File: src/rtl/nzcv_flag_register.sv
// ARM-style N/Z/C/V status register for a WIDTH-bit ALU.
// N/Z come from the supplied result; C from an internal carry adder; V from operand/result sign bits.

package nzcv_pkg;

    typedef enum logic [3:0] {
        OP_ADD  = 4'b0000,
        OP_SUB  = 4'b0001,
        OP_RSB  = 4'b0010,
        OP_ADC  = 4'b0011,
        OP_SBC  = 4'b0100,
        OP_AND  = 4'b0101,
        OP_ORR  = 4'b0110,
        OP_EOR  = 4'b0111,
        OP_BIC  = 4'b1000,
        OP_MOV  = 4'b1001,
        OP_MVN  = 4'b1010,
        OP_CMP  = 4'b1011,
        OP_CMN  = 4'b1100,
        OP_TST  = 4'b1101,
        OP_TEQ  = 4'b1110,
        OP_PASS = 4'b1111
    } alu_op_e;

    typedef struct packed {
        logic n;
        logic z;
        logic c;
        logic v;
    } nzcv_t;

endpackage

module nzcv_flag_register
    import nzcv_pkg::*;
#(
    parameter int WIDTH = 32
) (
    input  logic             clk,
    input  logic             rst_n,
    input  logic [3:0]       op_code,
    input  logic             s_flag,
    input  logic [WIDTH-1:0] in1,
    input  logic [WIDTH-1:0] in2,
    input  logic [WIDTH-1:0] result,
    output logic [3:0]       output_flags,
    output logic [3:0]       flags_next,
    output logic             carry_out
);

    localparam int MSB = WIDTH - 1;

    alu_op_e          op;
    logic             is_compare;
    logic             upd;
    logic [WIDTH-1:0] add_a;
    logic [WIDTH-1:0] add_b;
    logic             add_cin;
    logic [WIDTH:0]   sum;
    logic             a_sign;
    logic             b_sign;
    logic             r_sign;
    nzcv_t            cur;
    nzcv_t            nxt;
    nzcv_t            flags_d;
    nzcv_t            flags_q;

    assign op     = alu_op_e'(op_code);
    assign cur    = flags_q;
    assign a_sign = in1[MSB];
    assign b_sign = in2[MSB];
    assign r_sign = result[MSB];

    assign is_compare = (op == OP_CMP) || (op == OP_CMN) || (op == OP_TST) || (op == OP_TEQ);
    assign upd        = s_flag || is_compare;

    // Subtractions reuse the adder as a + ~b + cin so C means "no borrow".
    // NOTE: every always_comb output gets a default before the case, so no path leaves it unassigned and no latch is inferred.
    always_comb begin
        add_a   = in1;
        add_b   = in2;
        add_cin = 1'b0;
        unique case (op)
            OP_ADC: add_cin = cur.c;
            OP_SUB, OP_CMP: begin
                add_b   = ~in2;
                add_cin = 1'b1;
            end
            OP_SBC: begin
                add_b   = ~in2;
                add_cin = cur.c;
            end
            OP_RSB: begin
                add_a   = in2;
                add_b   = ~in1;
                add_cin = 1'b1;
            end
            default: ;
        endcase
    end

    assign sum = {1'b0, add_a} + {1'b0, add_b} + {{WIDTH{1'b0}}, add_cin};

    // Logic-class ops leave C and V untouched; only arith ops replace them.
    always_comb begin
        nxt.n = r_sign;
        nxt.z = (result == '0);
        nxt.c = cur.c;
        nxt.v = cur.v;
        unique case (op)
            OP_ADD, OP_ADC, OP_CMN: begin
                nxt.c = sum[WIDTH];
                nxt.v = (a_sign == b_sign) && (r_sign != a_sign);
            end
            OP_SUB, OP_SBC, OP_CMP: begin
                nxt.c = sum[WIDTH];
                nxt.v = (a_sign != b_sign) && (r_sign != a_sign);
            end
            OP_RSB: begin
                nxt.c = sum[WIDTH];
                nxt.v = (a_sign != b_sign) && (r_sign != b_sign);
            end
            default: ;
        endcase
    end

    always_comb begin
        flags_d = flags_q;
        if (upd) begin
            flags_d = nxt;
        end
    end

    // NOTE: sequential state uses non-blocking assignment so every flop samples pre-edge values.
    always_ff @(posedge clk or negedge rst_n) begin
        if (!rst_n) begin
            flags_q <= '0;
        end else begin
            flags_q <= flags_d;
        end
    end

    assign flags_next   = nxt;
    assign output_flags = flags_q;
    assign carry_out    = flags_q.c;

endmodule

File: config.mk
export PLATFORM = asap7
export DESIGN_NAME = nzcv_flag_register
export DESIGN_NICKNAME = d
export VERILOG_FILES = /design/src/rtl/nzcv_flag_register.sv
export SDC_FILE = /design/constraint.sdc
export NUM_CORES = 1
export LEC_CHECK = 0
export ABC_CLOCK_PERIOD_IN_PS = 507
export BUFFER_PORTS_ARGS = -buffer_cell BUFx2_ASAP7_75t_R
export CAP_MARGIN = 25
export CORE_MARGIN = 3
export CORE_UTILIZATION = 30
export CORNER = TC
export DETAILED_ROUTE_END_ITERATION = 7
export HOLD_SLACK_MARGIN = 12.0
export PLACE_DENSITY = 0.63
export SYNTH_ARGS = -nofsm -noshare
export SYNTH_HDL_FRONTEND = slang
export SYNTH_SLANG_ARGS = --single-unit
File: constraint.sdc
# times in ps, capacitances in fF
create_clock -name clk -period 507 [get_ports clk]
set_input_delay 76.05 -clock clk [delete_from_list [all_inputs] [get_ports clk]]
set_output_delay 76.05 -clock clk [all_outputs]
set_load 2 [all_outputs]
==> metrics, run 1 <==
R2R Setup Slk 219 ps; Core ar. 138 um2; top area cells in the synthesized netlist AO21x1 (9.0%), NAND2x1 (6.5%), OR3x1 (5.5%), OA211x2 (5.4%), AND2x2 (4.9%); Layout Nets 671; setup ws final -17.0 ps; Gate Count Post-Synth 411; # DRC 0; DRT Wirelength 1530 um; Initial DRC Count 147; CP Launch Point op_code[1]; Slew Limit Fails 0; RSZ-0062 raised after global routing yes; vias 4,687; routability cong. 0.561; M4 wire length 191 um; drt wl/cell 2.35 um; # fillers 741; Seq/Total Area, Yosys 3.54%; placed insts 631; Top Metal Used M5; share of cells above drive strength 1 53.2%; Ys Warns 1; gr usage total 5.41%; Worst Max-Slew Pin Slew 45.2 ps; number of global-route vias before repair 4,367; Crit path largest cell delay 48 ps; Primary FF master, synth DFFASRHQNx1; critical path class in -> out; placed cell area 55.5 um2; clk buf depth 2; synth unique cells 44; crit path DAT 448 ps; area of the multi-input gates 36.9 um2; CP cell instances BUFx12f -> AND2x4 -> OA211x2 -> OR3x2 -> BUFx6f -> XNOR2x2 -> AND3x1 -> AND4x2 -> AND5x1 -> OA31x2 -> OR3x1 -> AND2x2 -> BUFx6f; n_diodes 0; CP most frequent cell BUFx6f; failing checks setup timing; CTS H-Tree Depth 1; post-synthesis register bit count 4; switching share of total power 40.5%; DRT Pass-1 Iters 4; via-per-instance ratio 7.19; Setup Skew 0 ps; Starting Density 31.1%; M3 routed WL 657 um; clock sink count 4; die area 322 um2; CTS Root Cell BUFx4; final core occ 42.6%; internal power 0.0000924 W; Clock Pin Slew Worst Setup and Hold Paths 10 ps; TritonCTS Buffers 3; combinational power share 84.3%; Final ANT Viol Nets 0; die width 17.9 um; Mapped Area 42.8 um2; Buffers on Ports 111; P&R area growth vs syn 37.3%; Flop pwr share 6.6%; slew margin rel. 85.9%; Chip Height 17.9 um; Crit-path slowest cell OR3x2; FF-to-FF Start carry_out; Startpoint Class input pin; row count 43; Yosys top cell by area AO21x1; syn avg cell area 0.104 um2; first-pass GRT wire length 2270 um; R2R cell count 8; IO Count 112; Fin. Hold Viols 0; Clk pwr share 9.1%; Tcrit/Tclk final 103%; Skew-Pair Late Insertion Delay 44 ps; Fmax achieved 1910 MHz; largest net degree at the start of global routing 18; Storage cell area 1.52 um2; most frequent cells in the layout BUFx2 (108), BUFx3 (47), AO21x1 (44); Final Cell Area 58.8 um2; M2 WL 484 um; Max VDD drop 0.838 mV; Async SR Flop Fraction 100%; Yosys top cell area share 8.99%; LEAKAGE 50.8 nW; commonest non-fill, non-tap cell in the layout BUFx2; Setup crit end kind output pin; Critical Path Fanout Max 8; HP Class in -> async; Fin Hold WS 24.0 ps; TritonCTS clock tree built; Fin Setup TNS -17.0 ps; Overflow after GRT 0; Max-Cap Viols 0; setup violators final 1; reg2reg end carry_out; CP required 431 ps; dpl hpwl 1270 um; Layout Cells excl Fill 652; Min Clock Period, post-route 524 ps; status finished, violations left; switching power 0.0000629 W; CP endpoint flags_next[1]; pwr/cell area 2640 nW/um2
## kinds of logic after synthesis
family	share of synthesized area [%]
flops	3.54
simple gates	34.9
buf+inv	10.9
fa+ha+maj	0.306
xor+xnor	7.49
compound gates	42.8
other cells	0.102
## sequential cells by signal (all words and copies together), names as in the netlist
signal / cells
output_flags: 3
carry_out: 1
## power groups by stage
stage	registers [W]	logic [W]	clock network (W)
global placement	0.0000104	0.000121	0
floorplan	0.0000101	0.0000847	0
CTS	0.0000103	0.000131	0.0000141
detailed placement	0.0000103	0.000122	0
global route	0.0000104	0.000136	0.0000145
finish	0.0000103	0.000131	0.0000142
## stage by stage
step / setup slack, ps / total power (W)
after floorplan: -0.0244 / 0.0000948
after global placement: -34.9 / 0.000131
after detailed placement: -37.7 / 0.000132
after CTS: -14.8 / 0.000155
after global routing: -25.9 / 0.000161
final: -17.0 / 0.000155
## final cells by class
cell class | instances | area share (%)
multi-input cells | 333 | 62.7
repair buffers | 175 | 25.9
well taps | 86 | 4.26
inverters | 47 | 3.74
flip-flops and latches | 4 | 2.58
clock buffers | 3 | 0.521
tie cells | 4 | 0.298
## cell usage after synthesis (4+ instances only)
library cell / instances
AOI21x1: 11
AND2x2: 24
DFFASRHQNx1: 4
AND4x1: 7
OR3x1: 27
AO31x2: 5
NAND2x1: 32
OA21x2: 16
XNOR2x2: 12
AO21x1: 44
AO32x1: 8
INVx1: 46
OA211x2: 20
OR5x1: 4
OAI21x1: 5
OR2x2: 9
AO221x1: 13
OR4x1: 13
BUFx6f: 6
AND3x1: 18
AND5x1: 4
BUFx2: 14
BUFx3: 5
OA22x2: 5
XOR2x2: 8
NOR2x1: 22
## repair_timing
action,4_1_cts,5_1_grt
gates cloned,4,0
hold buffers,0,0
pin swaps,21,4
setup endpoints to repair,1,1
setup buffers,14,0
gates resized for setup,35,1
## worst max-delay path: cells and delay by family
family / cells / cell delay (ps)
XOR/XNOR: 1 / 31
AND/OR/NAND/NOR: 7 / 216
AO/OA/AOI/OAI: 2 / 63
buffers and inverters: 3 / 59
## worst min-delay path by stage
stage | from | to | cells past startpoint
floorplan | rst_n | carry_out | 0
global placement | rst_n | output_flags[2] | 1
detailed placement | rst_n | output_flags[2] | 1
CTS | rst_n | output_flags[0] | 1
global route | rst_n | output_flags[0] | 1
finish | rst_n | output_flags[0] | 1
## routing by layer
layer	vias to the layer above	GRT usage (%)
M7	-	0
M6	0	0
M5	0	4.01
M4	88	2.17
M3	352	10.2
M2	2413	10.2
M1	1834	-
No activity file was read; power rests on OpenSTA's default activity.
==> inputs of run 2 (changes only) <==
--- a/config.mk
+++ b/config.mk
@@ -5,7 +5,7 @@
 export SDC_FILE = /design/constraint.sdc
 export NUM_CORES = 1
 export LEC_CHECK = 0
-export ABC_CLOCK_PERIOD_IN_PS = 507
+export ABC_CLOCK_PERIOD_IN_PS = 460
 export BUFFER_PORTS_ARGS = -buffer_cell BUFx2_ASAP7_75t_R
 export CAP_MARGIN = 25
 export CORE_MARGIN = 3
==> constraint.sdc (replaced) <==
# times in ps, capacitances in fF
create_clock -name clk -period 460 [get_ports clk]
set_input_delay 69 -clock clk [delete_from_list [all_inputs] [get_ports clk]]
set_output_delay 69 -clock clk [all_outputs]
set_load 2 [all_outputs]
==> run 2 against run 1 <==
Compared with the run above: the flow still finishes with violations (setup timing); setup slack worse by 36 ps; non-clock buffer count grew 10; combinational power grew 12%; via count up 2.2%; core utilization increased by 0.67 points; clock skew unchanged.
==> metrics, run 2 (synthesis gave the netlist of run 1 again) <==
Initial DRC Count 138 (was 147); setup violators final 1 (unchanged); Core ar. 138 um2 (unchanged); failing checks setup timing (unchanged); Fin. Hold Viols 0 (unchanged); commonest non-fill, non-tap cell in the layout BUFx2 (unchanged); number of global-route vias before repair 4,462 (was 4,367); Clock Pin Slew Worst Setup and Hold Paths 10 ps (about the same); Layout Nets 681 (was 671); Buffers on Ports 111 (unchanged); slew margin rel. 84.3% (was 85.9%); Crit-path slowest cell OR3x2 (unchanged); crit path DAT 444 ps (was 448 ps); CTS Root Cell BUFx4 (unchanged); Starting Density 31.1% (unchanged); IO Count 112 (unchanged); Max VDD drop 0.987 mV (was 0.838 mV); Fmax achieved 1950 MHz; Final Power 0.000174 W (was 0.000155 W); RSZ-0062 raised after global routing yes (unchanged); Skew-Pair Late Insertion Delay 44 ps (about the same); Layout Cells excl Fill 662 (was 652); most frequent cells in the layout BUFx2 (107), BUFx3 (54), INVx1 (44), AO21x1 (44), NAND2x1 (32) (was BUFx2 (108), BUFx3 (47), AO21x1 (44)); via-per-instance ratio 7.24 (was 7.19); first-pass GRT wire length 2310 um (was 2270 um); max reg flops 3 (unchanged); R2R Setup Slk 171 ps (was 219 ps); largest net degree at the start of global routing 18 (unchanged); dpl hpwl 1300 um (was 1270 um); routability cong. 0.547 (was 0.561); placed cell area 56.4 um2 (was 55.5 um2); clock sink count 4 (unchanged); Crit path largest cell delay 46 ps (was 48 ps); # DRC 0 (unchanged); Critical Path Fanout Max 7 (was 8); drt wl/cell 2.34 um (was 2.35 um); M3 routed WL 641 um (was 657 um); Tcrit/Tclk final 111%; vias 4,791 (was 4,687); Final Cell Area 59.7 um2 (was 58.8 um2); Chip Height 17.9 um (unchanged); row count 43 (unchanged); LEAKAGE 51.9 nW (was 50.8 nW); CTS H-Tree Depth 1 (unchanged); TritonCTS clock tree built (unchanged); Startpoint Class input pin (unchanged); M2 WL 507 um (was 484 um); share of cells above drive strength 1 53.8% (was 53.2%); setup ws final -52.8 ps (was -17.0 ps); die area 322 um2 (unchanged); Setup crit end kind output pin (unchanged); Min Clock Period, post-route 513 ps; Max-Cap Viols 0 (unchanged); Crit path max-delay family simple AND/OR/NAND/NOR gates (unchanged); pwr/cell area 2920 nW/um2 (was 2640 nW/um2); Slew Limit Fails 0 (unchanged); n_diodes 0 (unchanged); gr usage total 5.52% (was 5.41%); R2R cell count 8 (unchanged); CP most frequent cell BUFx6f (unchanged); # fillers 748 (was 741); HP Class in -> async (unchanged); CP required 391 ps (was 431 ps); CP bufs+invs 3 (unchanged); Worst Max-Slew Pin Slew 50.4 ps (was 45.2 ps); DRT Pass-1 Iters 4 (unchanged); Final ANT Viol Nets 0 (unchanged); reg2reg end carry_out (unchanged); status finished, violations left (unchanged); critical path class in -> out (unchanged); TritonCTS Buffers 3 (unchanged); die width 17.9 um (unchanged); DRT Wirelength 1550 um (was 1530 um); placed insts 642 (was 631); CP cell instances BUFx12f -> AND2x4 -> OA211x2 -> OR3x2 -> BUFx6f -> XNOR2x2 -> AND3x1 -> AND4x2 -> AND5x1 -> OA31x2 -> OR3x1 -> AND2x2 -> BUFx6f (unchanged); M4 wire length 174 um (was 191 um); P&R area growth vs syn 39.4% (was 37.3%); FF-to-FF Start carry_out (unchanged); clk buf depth 2 (unchanged); Overflow after GRT 0 (unchanged); Setup Skew 0 ps (unchanged); Top Metal Used M5 (unchanged)
-- run 2: layout make-up --
type                       count  area (um2)  area share (%)
clock buffer                   3       0.306           0.513
inverter                      47        2.19            3.66
multi-input combinational    333        36.9            61.8
sequential                     4        1.52            2.54
tap                           86        2.51            4.20
tie                            4       0.175           0.293
timing repair buffer         185        16.1            27.0
-- run 2: worst max path at each step --
stage / depth (start not counted) / to / startpoint
floorplan: 14 / flags_next[1] / op_code[2]
global placement: 13 / flags_next[1] / op_code[1]
detailed placement: 13 / flags_next[1] / op_code[1]
CTS: 13 / flags_next[1] / op_code[1]
global route: 13 / flags_next[1] / op_code[1]
finish: 13 / flags_next[1] / op_code[3]
-- run 2: repair_timing --
action,CTS,global route
pin swaps,21,13
setup buffers,10,4
hold buffers,0,0
endpoints found under the hold margin,0,0
endpoints found under the setup margin,1,1
resized for setup,34,5
gates cloned,3,0
-- run 2: per-stage QoR --
step	setup TNS (ps)	hold WS [ps]	utilization, %	setup slack, ps
global route	-61.3	15.8	43.3	-61.3
finish	-52.8	16.7	43.3	-52.8
floorplan	-32.9	47.8	-	-32.9
CTS	-50.7	16.8	42.9	-50.7
detailed placement	-76.2	64.3	40.9	-73.4
global placement	-69.5	64.0	40.9	-69.5
-- run 2: report_power, final --
part           switching (W)  internal, W
Sequential        0.00000149   0.00000998
Combinational      0.0000649    0.0000821
Clock             0.00000408    0.0000116
Total              0.0000704     0.000104
-- run 2: per-layer routing --
| layer | vias up | track usage (%) |
|---|---|---|
| M1 | 1854 | - |
| M2 | 2466 | 10.8 |
| M3 | 355 | 9.87 |
| M4 | 116 | 1.88 |
| M5 | 0 | 4.69 |
| M6 | 0 | 0 |
| M7 | - | 0 |
==> inputs of run 3 (changes only) <==
--- a/config.mk
+++ b/config.mk
@@ -5,6 +5,7 @@
 export SDC_FILE = /design/constraint.sdc
 export NUM_CORES = 1
 export LEC_CHECK = 0
+export ABC_AREA = 1
 export ABC_CLOCK_PERIOD_IN_PS = 460
 export BUFFER_PORTS_ARGS = -buffer_cell BUFx2_ASAP7_75t_R
 export CAP_MARGIN = 25
==> run 3 against run 2 <==
Compared with the run above: the run still ends with setup timing unresolved; power rose by 11%; die area rose by 3.8%; synthesized area rose by 5.7%; final cell count rose by 8.8%; critical path depth rose by 6; wire length fell by 14%; global-route usage fell by 0.80 points; clock-buffer cell count did not move; register-to-register slack improved by 17 ps; clock power barely moved; via count fell by 11%; critical path type unchanged.
==> metrics, run 3 <==
status finished, violations left (unchanged); failing checks setup timing (unchanged); M2 WL 441 um (was 507 um); routability cong. 0.552 (was 0.547); Yosys top cell by area NAND2x1 (was AO21x1); critical path class in -> out (unchanged); most frequent cells in the layout BUFx2 (106), INVx1 (92), NAND2x1 (87) (was BUFx2 (107), BUFx3 (54), INVx1 (44), AO21x1 (44), NAND2x1 (32)); M2 usage 8.69% (was 10.8%); Seq/Total Area, Yosys 3.35% (was 3.54%); CTS Hold Bufs 0 (unchanged); P&R area growth vs syn 38.4% (was 39.4%); pwr/cell area 3070 nW/um2 (was 2920 nW/um2); count leader, synth NAND2x1 (was INVx1); switching share of total power 47.8% (was 40.5%); M4 Track Usage GR 4.67% (was 1.88%); max reg flops 3 (unchanged); syn avg cell area 0.0947 um2 (was 0.104 um2); Worst Max-Slew Pin Slew 73.6 ps (was 50.4 ps); Min Clock Period, post-route 463 ps (was 513 ps); GR Util M3 8.32% (was 9.87%); CP most frequent cell NAND2x1 (was BUFx6f); die area 334 um2 (was 322 um2); Max VDD drop 0.643 mV (was 0.987 mV); Mapped Area 45.3 um2 (was 42.8 um2); crit path DAT 394 ps (was 444 ps); first-pass GRT wire length 2090 um (was 2310 um); setup violators final 1 (unchanged); number of global-route vias before repair 4,265 (was 4,462); Gate Count Post-Synth 478 (was 411); LEAKAGE 51.3 nW (was 51.9 nW); Clock Pin Slew Worst Setup and Hold Paths 10 ps (about the same); grt peak-use layer M2 (unchanged); Slew Limit Fails 0 (unchanged); Fmax achieved 2160 MHz (was 1950 MHz); Starting Density 31.1% (about the same); CP bufs+invs 7 (was 3); Flop pwr share 5.9% (was 6.6%); R2R cell count 12 (was 8); # DRC 0 (unchanged); RSZ-0062 raised after global routing yes (unchanged); TritonCTS clock tree built (unchanged); Skew-Pair Late Insertion Delay 44 ps (about the same); Buffers on Ports 111 (unchanged); # fillers 784 (was 748); Layout Cells excl Fill 720 (was 662); M3 routed WL 552 um (was 641 um); Fin Setup TNS -2.70 ps (was -52.8 ps); drt wl/cell 1.86 um (was 2.34 um); TritonCTS Buffers 3 (unchanged); Startpoint Class input pin (unchanged); Crit path max-delay family simple AND/OR/NAND/NOR gates (unchanged); vias 4,271 (was 4,791); row count 44 (was 43); Core ar. 146 um2 (was 138 um2); share of cells above drive strength 1 37.5% (was 53.8%); CTS H-Tree Depth 1 (unchanged); internal power 0.000101 W (was 0.000104 W); Critical Path Fanout Max 6 (was 7); switching power 0.0000920 W (was 0.0000704 W); clk buf depth 2 (unchanged); Fin. Hold Viols 0 (unchanged); Crit path depth 19 (was 13); n_diodes 0 (unchanged); gr usage total 4.72% (was 5.52%); Max-Cap Viols 0 (unchanged); M4 wire length 265 um (was 174 um); Layout Nets 737 (was 681); Crit path largest cell delay 23 ps (was 46 ps); placed insts 705 (was 642); commonest non-fill, non-tap cell in the layout BUFx2 (unchanged); DRT Wirelength 1340 um (was 1550 um); Setup Skew 0 ps (unchanged); synth unique cells 31 (was 44); dpl hpwl 1170 um (was 1300 um); IO Count 112 (unchanged); Primary FF master, synth DFFASRHQNx1 (unchanged); Commonest cells post-synth NAND2x1 (101), INVx1 (93), NOR2x1 (60) (was INVx1 (46), AO21x1 (44), NAND2x1 (32)); largest net degree at the start of global routing 24 (was 18); Tcrit/Tclk final 101% (was 111%); Crit-path slowest cell AO21x1 (was OR3x2); CTS Root Cell BUFx4 (unchanged); Async SR Flop Fraction 100% (unchanged); Final ANT Viol Nets 0 (unchanged); DRT Pass-1 Iters 3 (was 4); CP cell instances BUFx12f -> INVx5 -> NOR2x2 -> NAND2x2 -> INVx3 -> NOR2x2 -> BUFx6f -> BUFx6f -> NAND2x2 -> AO21x1 -> NAND2x1 -> NOR2x1 -> NAND2x1 -> NOR2x1 -> NAND2x1 -> AOI21x1 -> OAI21x1 -> INVx1 -> BUFx3 (was BUFx12f -> AND2x4 -> OA211x2 -> OR3x2 -> BUFx6f -> XNOR2x2 -> AND3x1 -> AND4x2 -> AND5x1 -> OA31x2 -> OR3x1 -> AND2x2 -> BUFx6f); Setup crit end kind output pin (unchanged); Overflow after GRT 0 (unchanged); clock sink count 4 (unchanged); slew margin rel. 77.0% (was 84.3%); Clk pwr share 8.0% (was 9.0%); top area cells in the synthesized netlist NAND2x1 (20%), NOR2x1 (12%), INVx1 (9.0%), AO21x1 (8.3%), AOI22x1 (8.0%) (was AO21x1 (9.0%), NAND2x1 (6.5%), OR3x1 (5.5%), OA211x2 (5.4%), AND2x2 (4.9%)); die width 18.3 um (was 17.9 um); Final Power 0.000193 W (was 0.000174 W); setup ws final -2.70 ps (was -52.8 ps); combinational power share 86.2% (was 84.4%); post-synthesis register bit count 4 (unchanged); via-per-instance ratio 5.93 (was 7.24); Yosys top cell area share 19.5% (was 8.99%); Initial DRC Count 51 (was 138); Ys Warns 1 (unchanged); final core occ 43.1% (was 43.3%); Chip Height 18.3 um (was 17.9 um); CP required 391 ps (about the same); HP Class in -> async (unchanged)
-- run 3: kinds of logic (layout without fill, tap and decap cells) --
logic type	count (synthesis)	count (layout)	share of synthesized area (%)
other	1	4	0.0966
AOI/OAI and AO/OA	127	127	31.3
DFF	4	4	3.35
adders and majority gates	2	2	0.580
and+or+nand+nor	211	211	45.8
buffers and inverters	118	269	13.6
xor gates and xnor gates	15	15	5.31
-- run 3: worst paths after layout --
check                      slack [ps]            start              end
setup / recovery                   -3       op_code[1]    flags_next[1]
hold / removal                     17            rst_n  output_flags[0]
setup reg to reg                  188        carry_out        carry_out
hold reg to reg                    78  output_flags[0]  output_flags[0]
max in group asynchronous         430            rst_n        carry_out
min in group clk                   54       result[31]  output_flags[3]
-- run 3: layout make-up --
type                    instances  area [um2]  area share (%)
clock buffers                   3       0.306           0.488
inverters                      97        4.45            7.09
multi-input cells             355        38.8            61.8
flip-flops and latches          4        1.52            2.42
well taps                      88        2.57            4.09
tie cells                       4       0.175           0.279
repair buffers                169        14.9            23.8
-- run 3: metrics by stage --
step                hold slack, ps  setup slack, ps  cell area (um2)
global route                  16.2            -17.4             62.7
floorplan                     47.8             11.9             45.4
finish                        16.9            -2.70             62.7
global placement              64.1            -21.7             58.8
CTS                           16.8            -6.50             62.1
detailed placement            64.3            -28.6             58.8
-- run 3: worst reg2reg max path, stage by stage, from the launching register on --
cell and delay, ps:
DFFASRHQNx1 63, AO21x1 29, NAND2x1 15, AND2x2 23
OAI21x1 10, OAI21x1 14, AOI21x1 12, OAI21x1 14
NAND2x1 12, AOI21x1 14, OAI21x1 14, BUFx3 21
AOI21x1 11
-- run 3: power by group through the flow --
stage	Combinational [W]	Sequential (W)	Clock, W
floorplan	0.000111	0.0000113	0
global placement	0.000152	0.0000115	0
detailed placement	0.000154	0.0000115	0
CTS	0.000165	0.0000114	0.0000156
global route	0.000174	0.0000115	0.0000164
finish	0.000166	0.0000113	0.0000154
-- run 3: repair_timing --
| action | 4_1_cts | 5_1_grt |
|---|---|---|
| setup buffers | 11 | 1 |
| setup endpoints to repair | 1 | 1 |
| cloned | 1 | 0 |
| pin swaps | 17 | 9 |
| gates resized for setup | 44 | 12 |
-- run 3: metal layers --
layer | vias to the layer above | part of all wire (%)
M1 | 1826 | -
M4 | 50 | 20
M6 | 0 | 0
M7 | - | 0
M5 | 2 | 5.8
M2 | 2180 | 33
M3 | 213 | 41
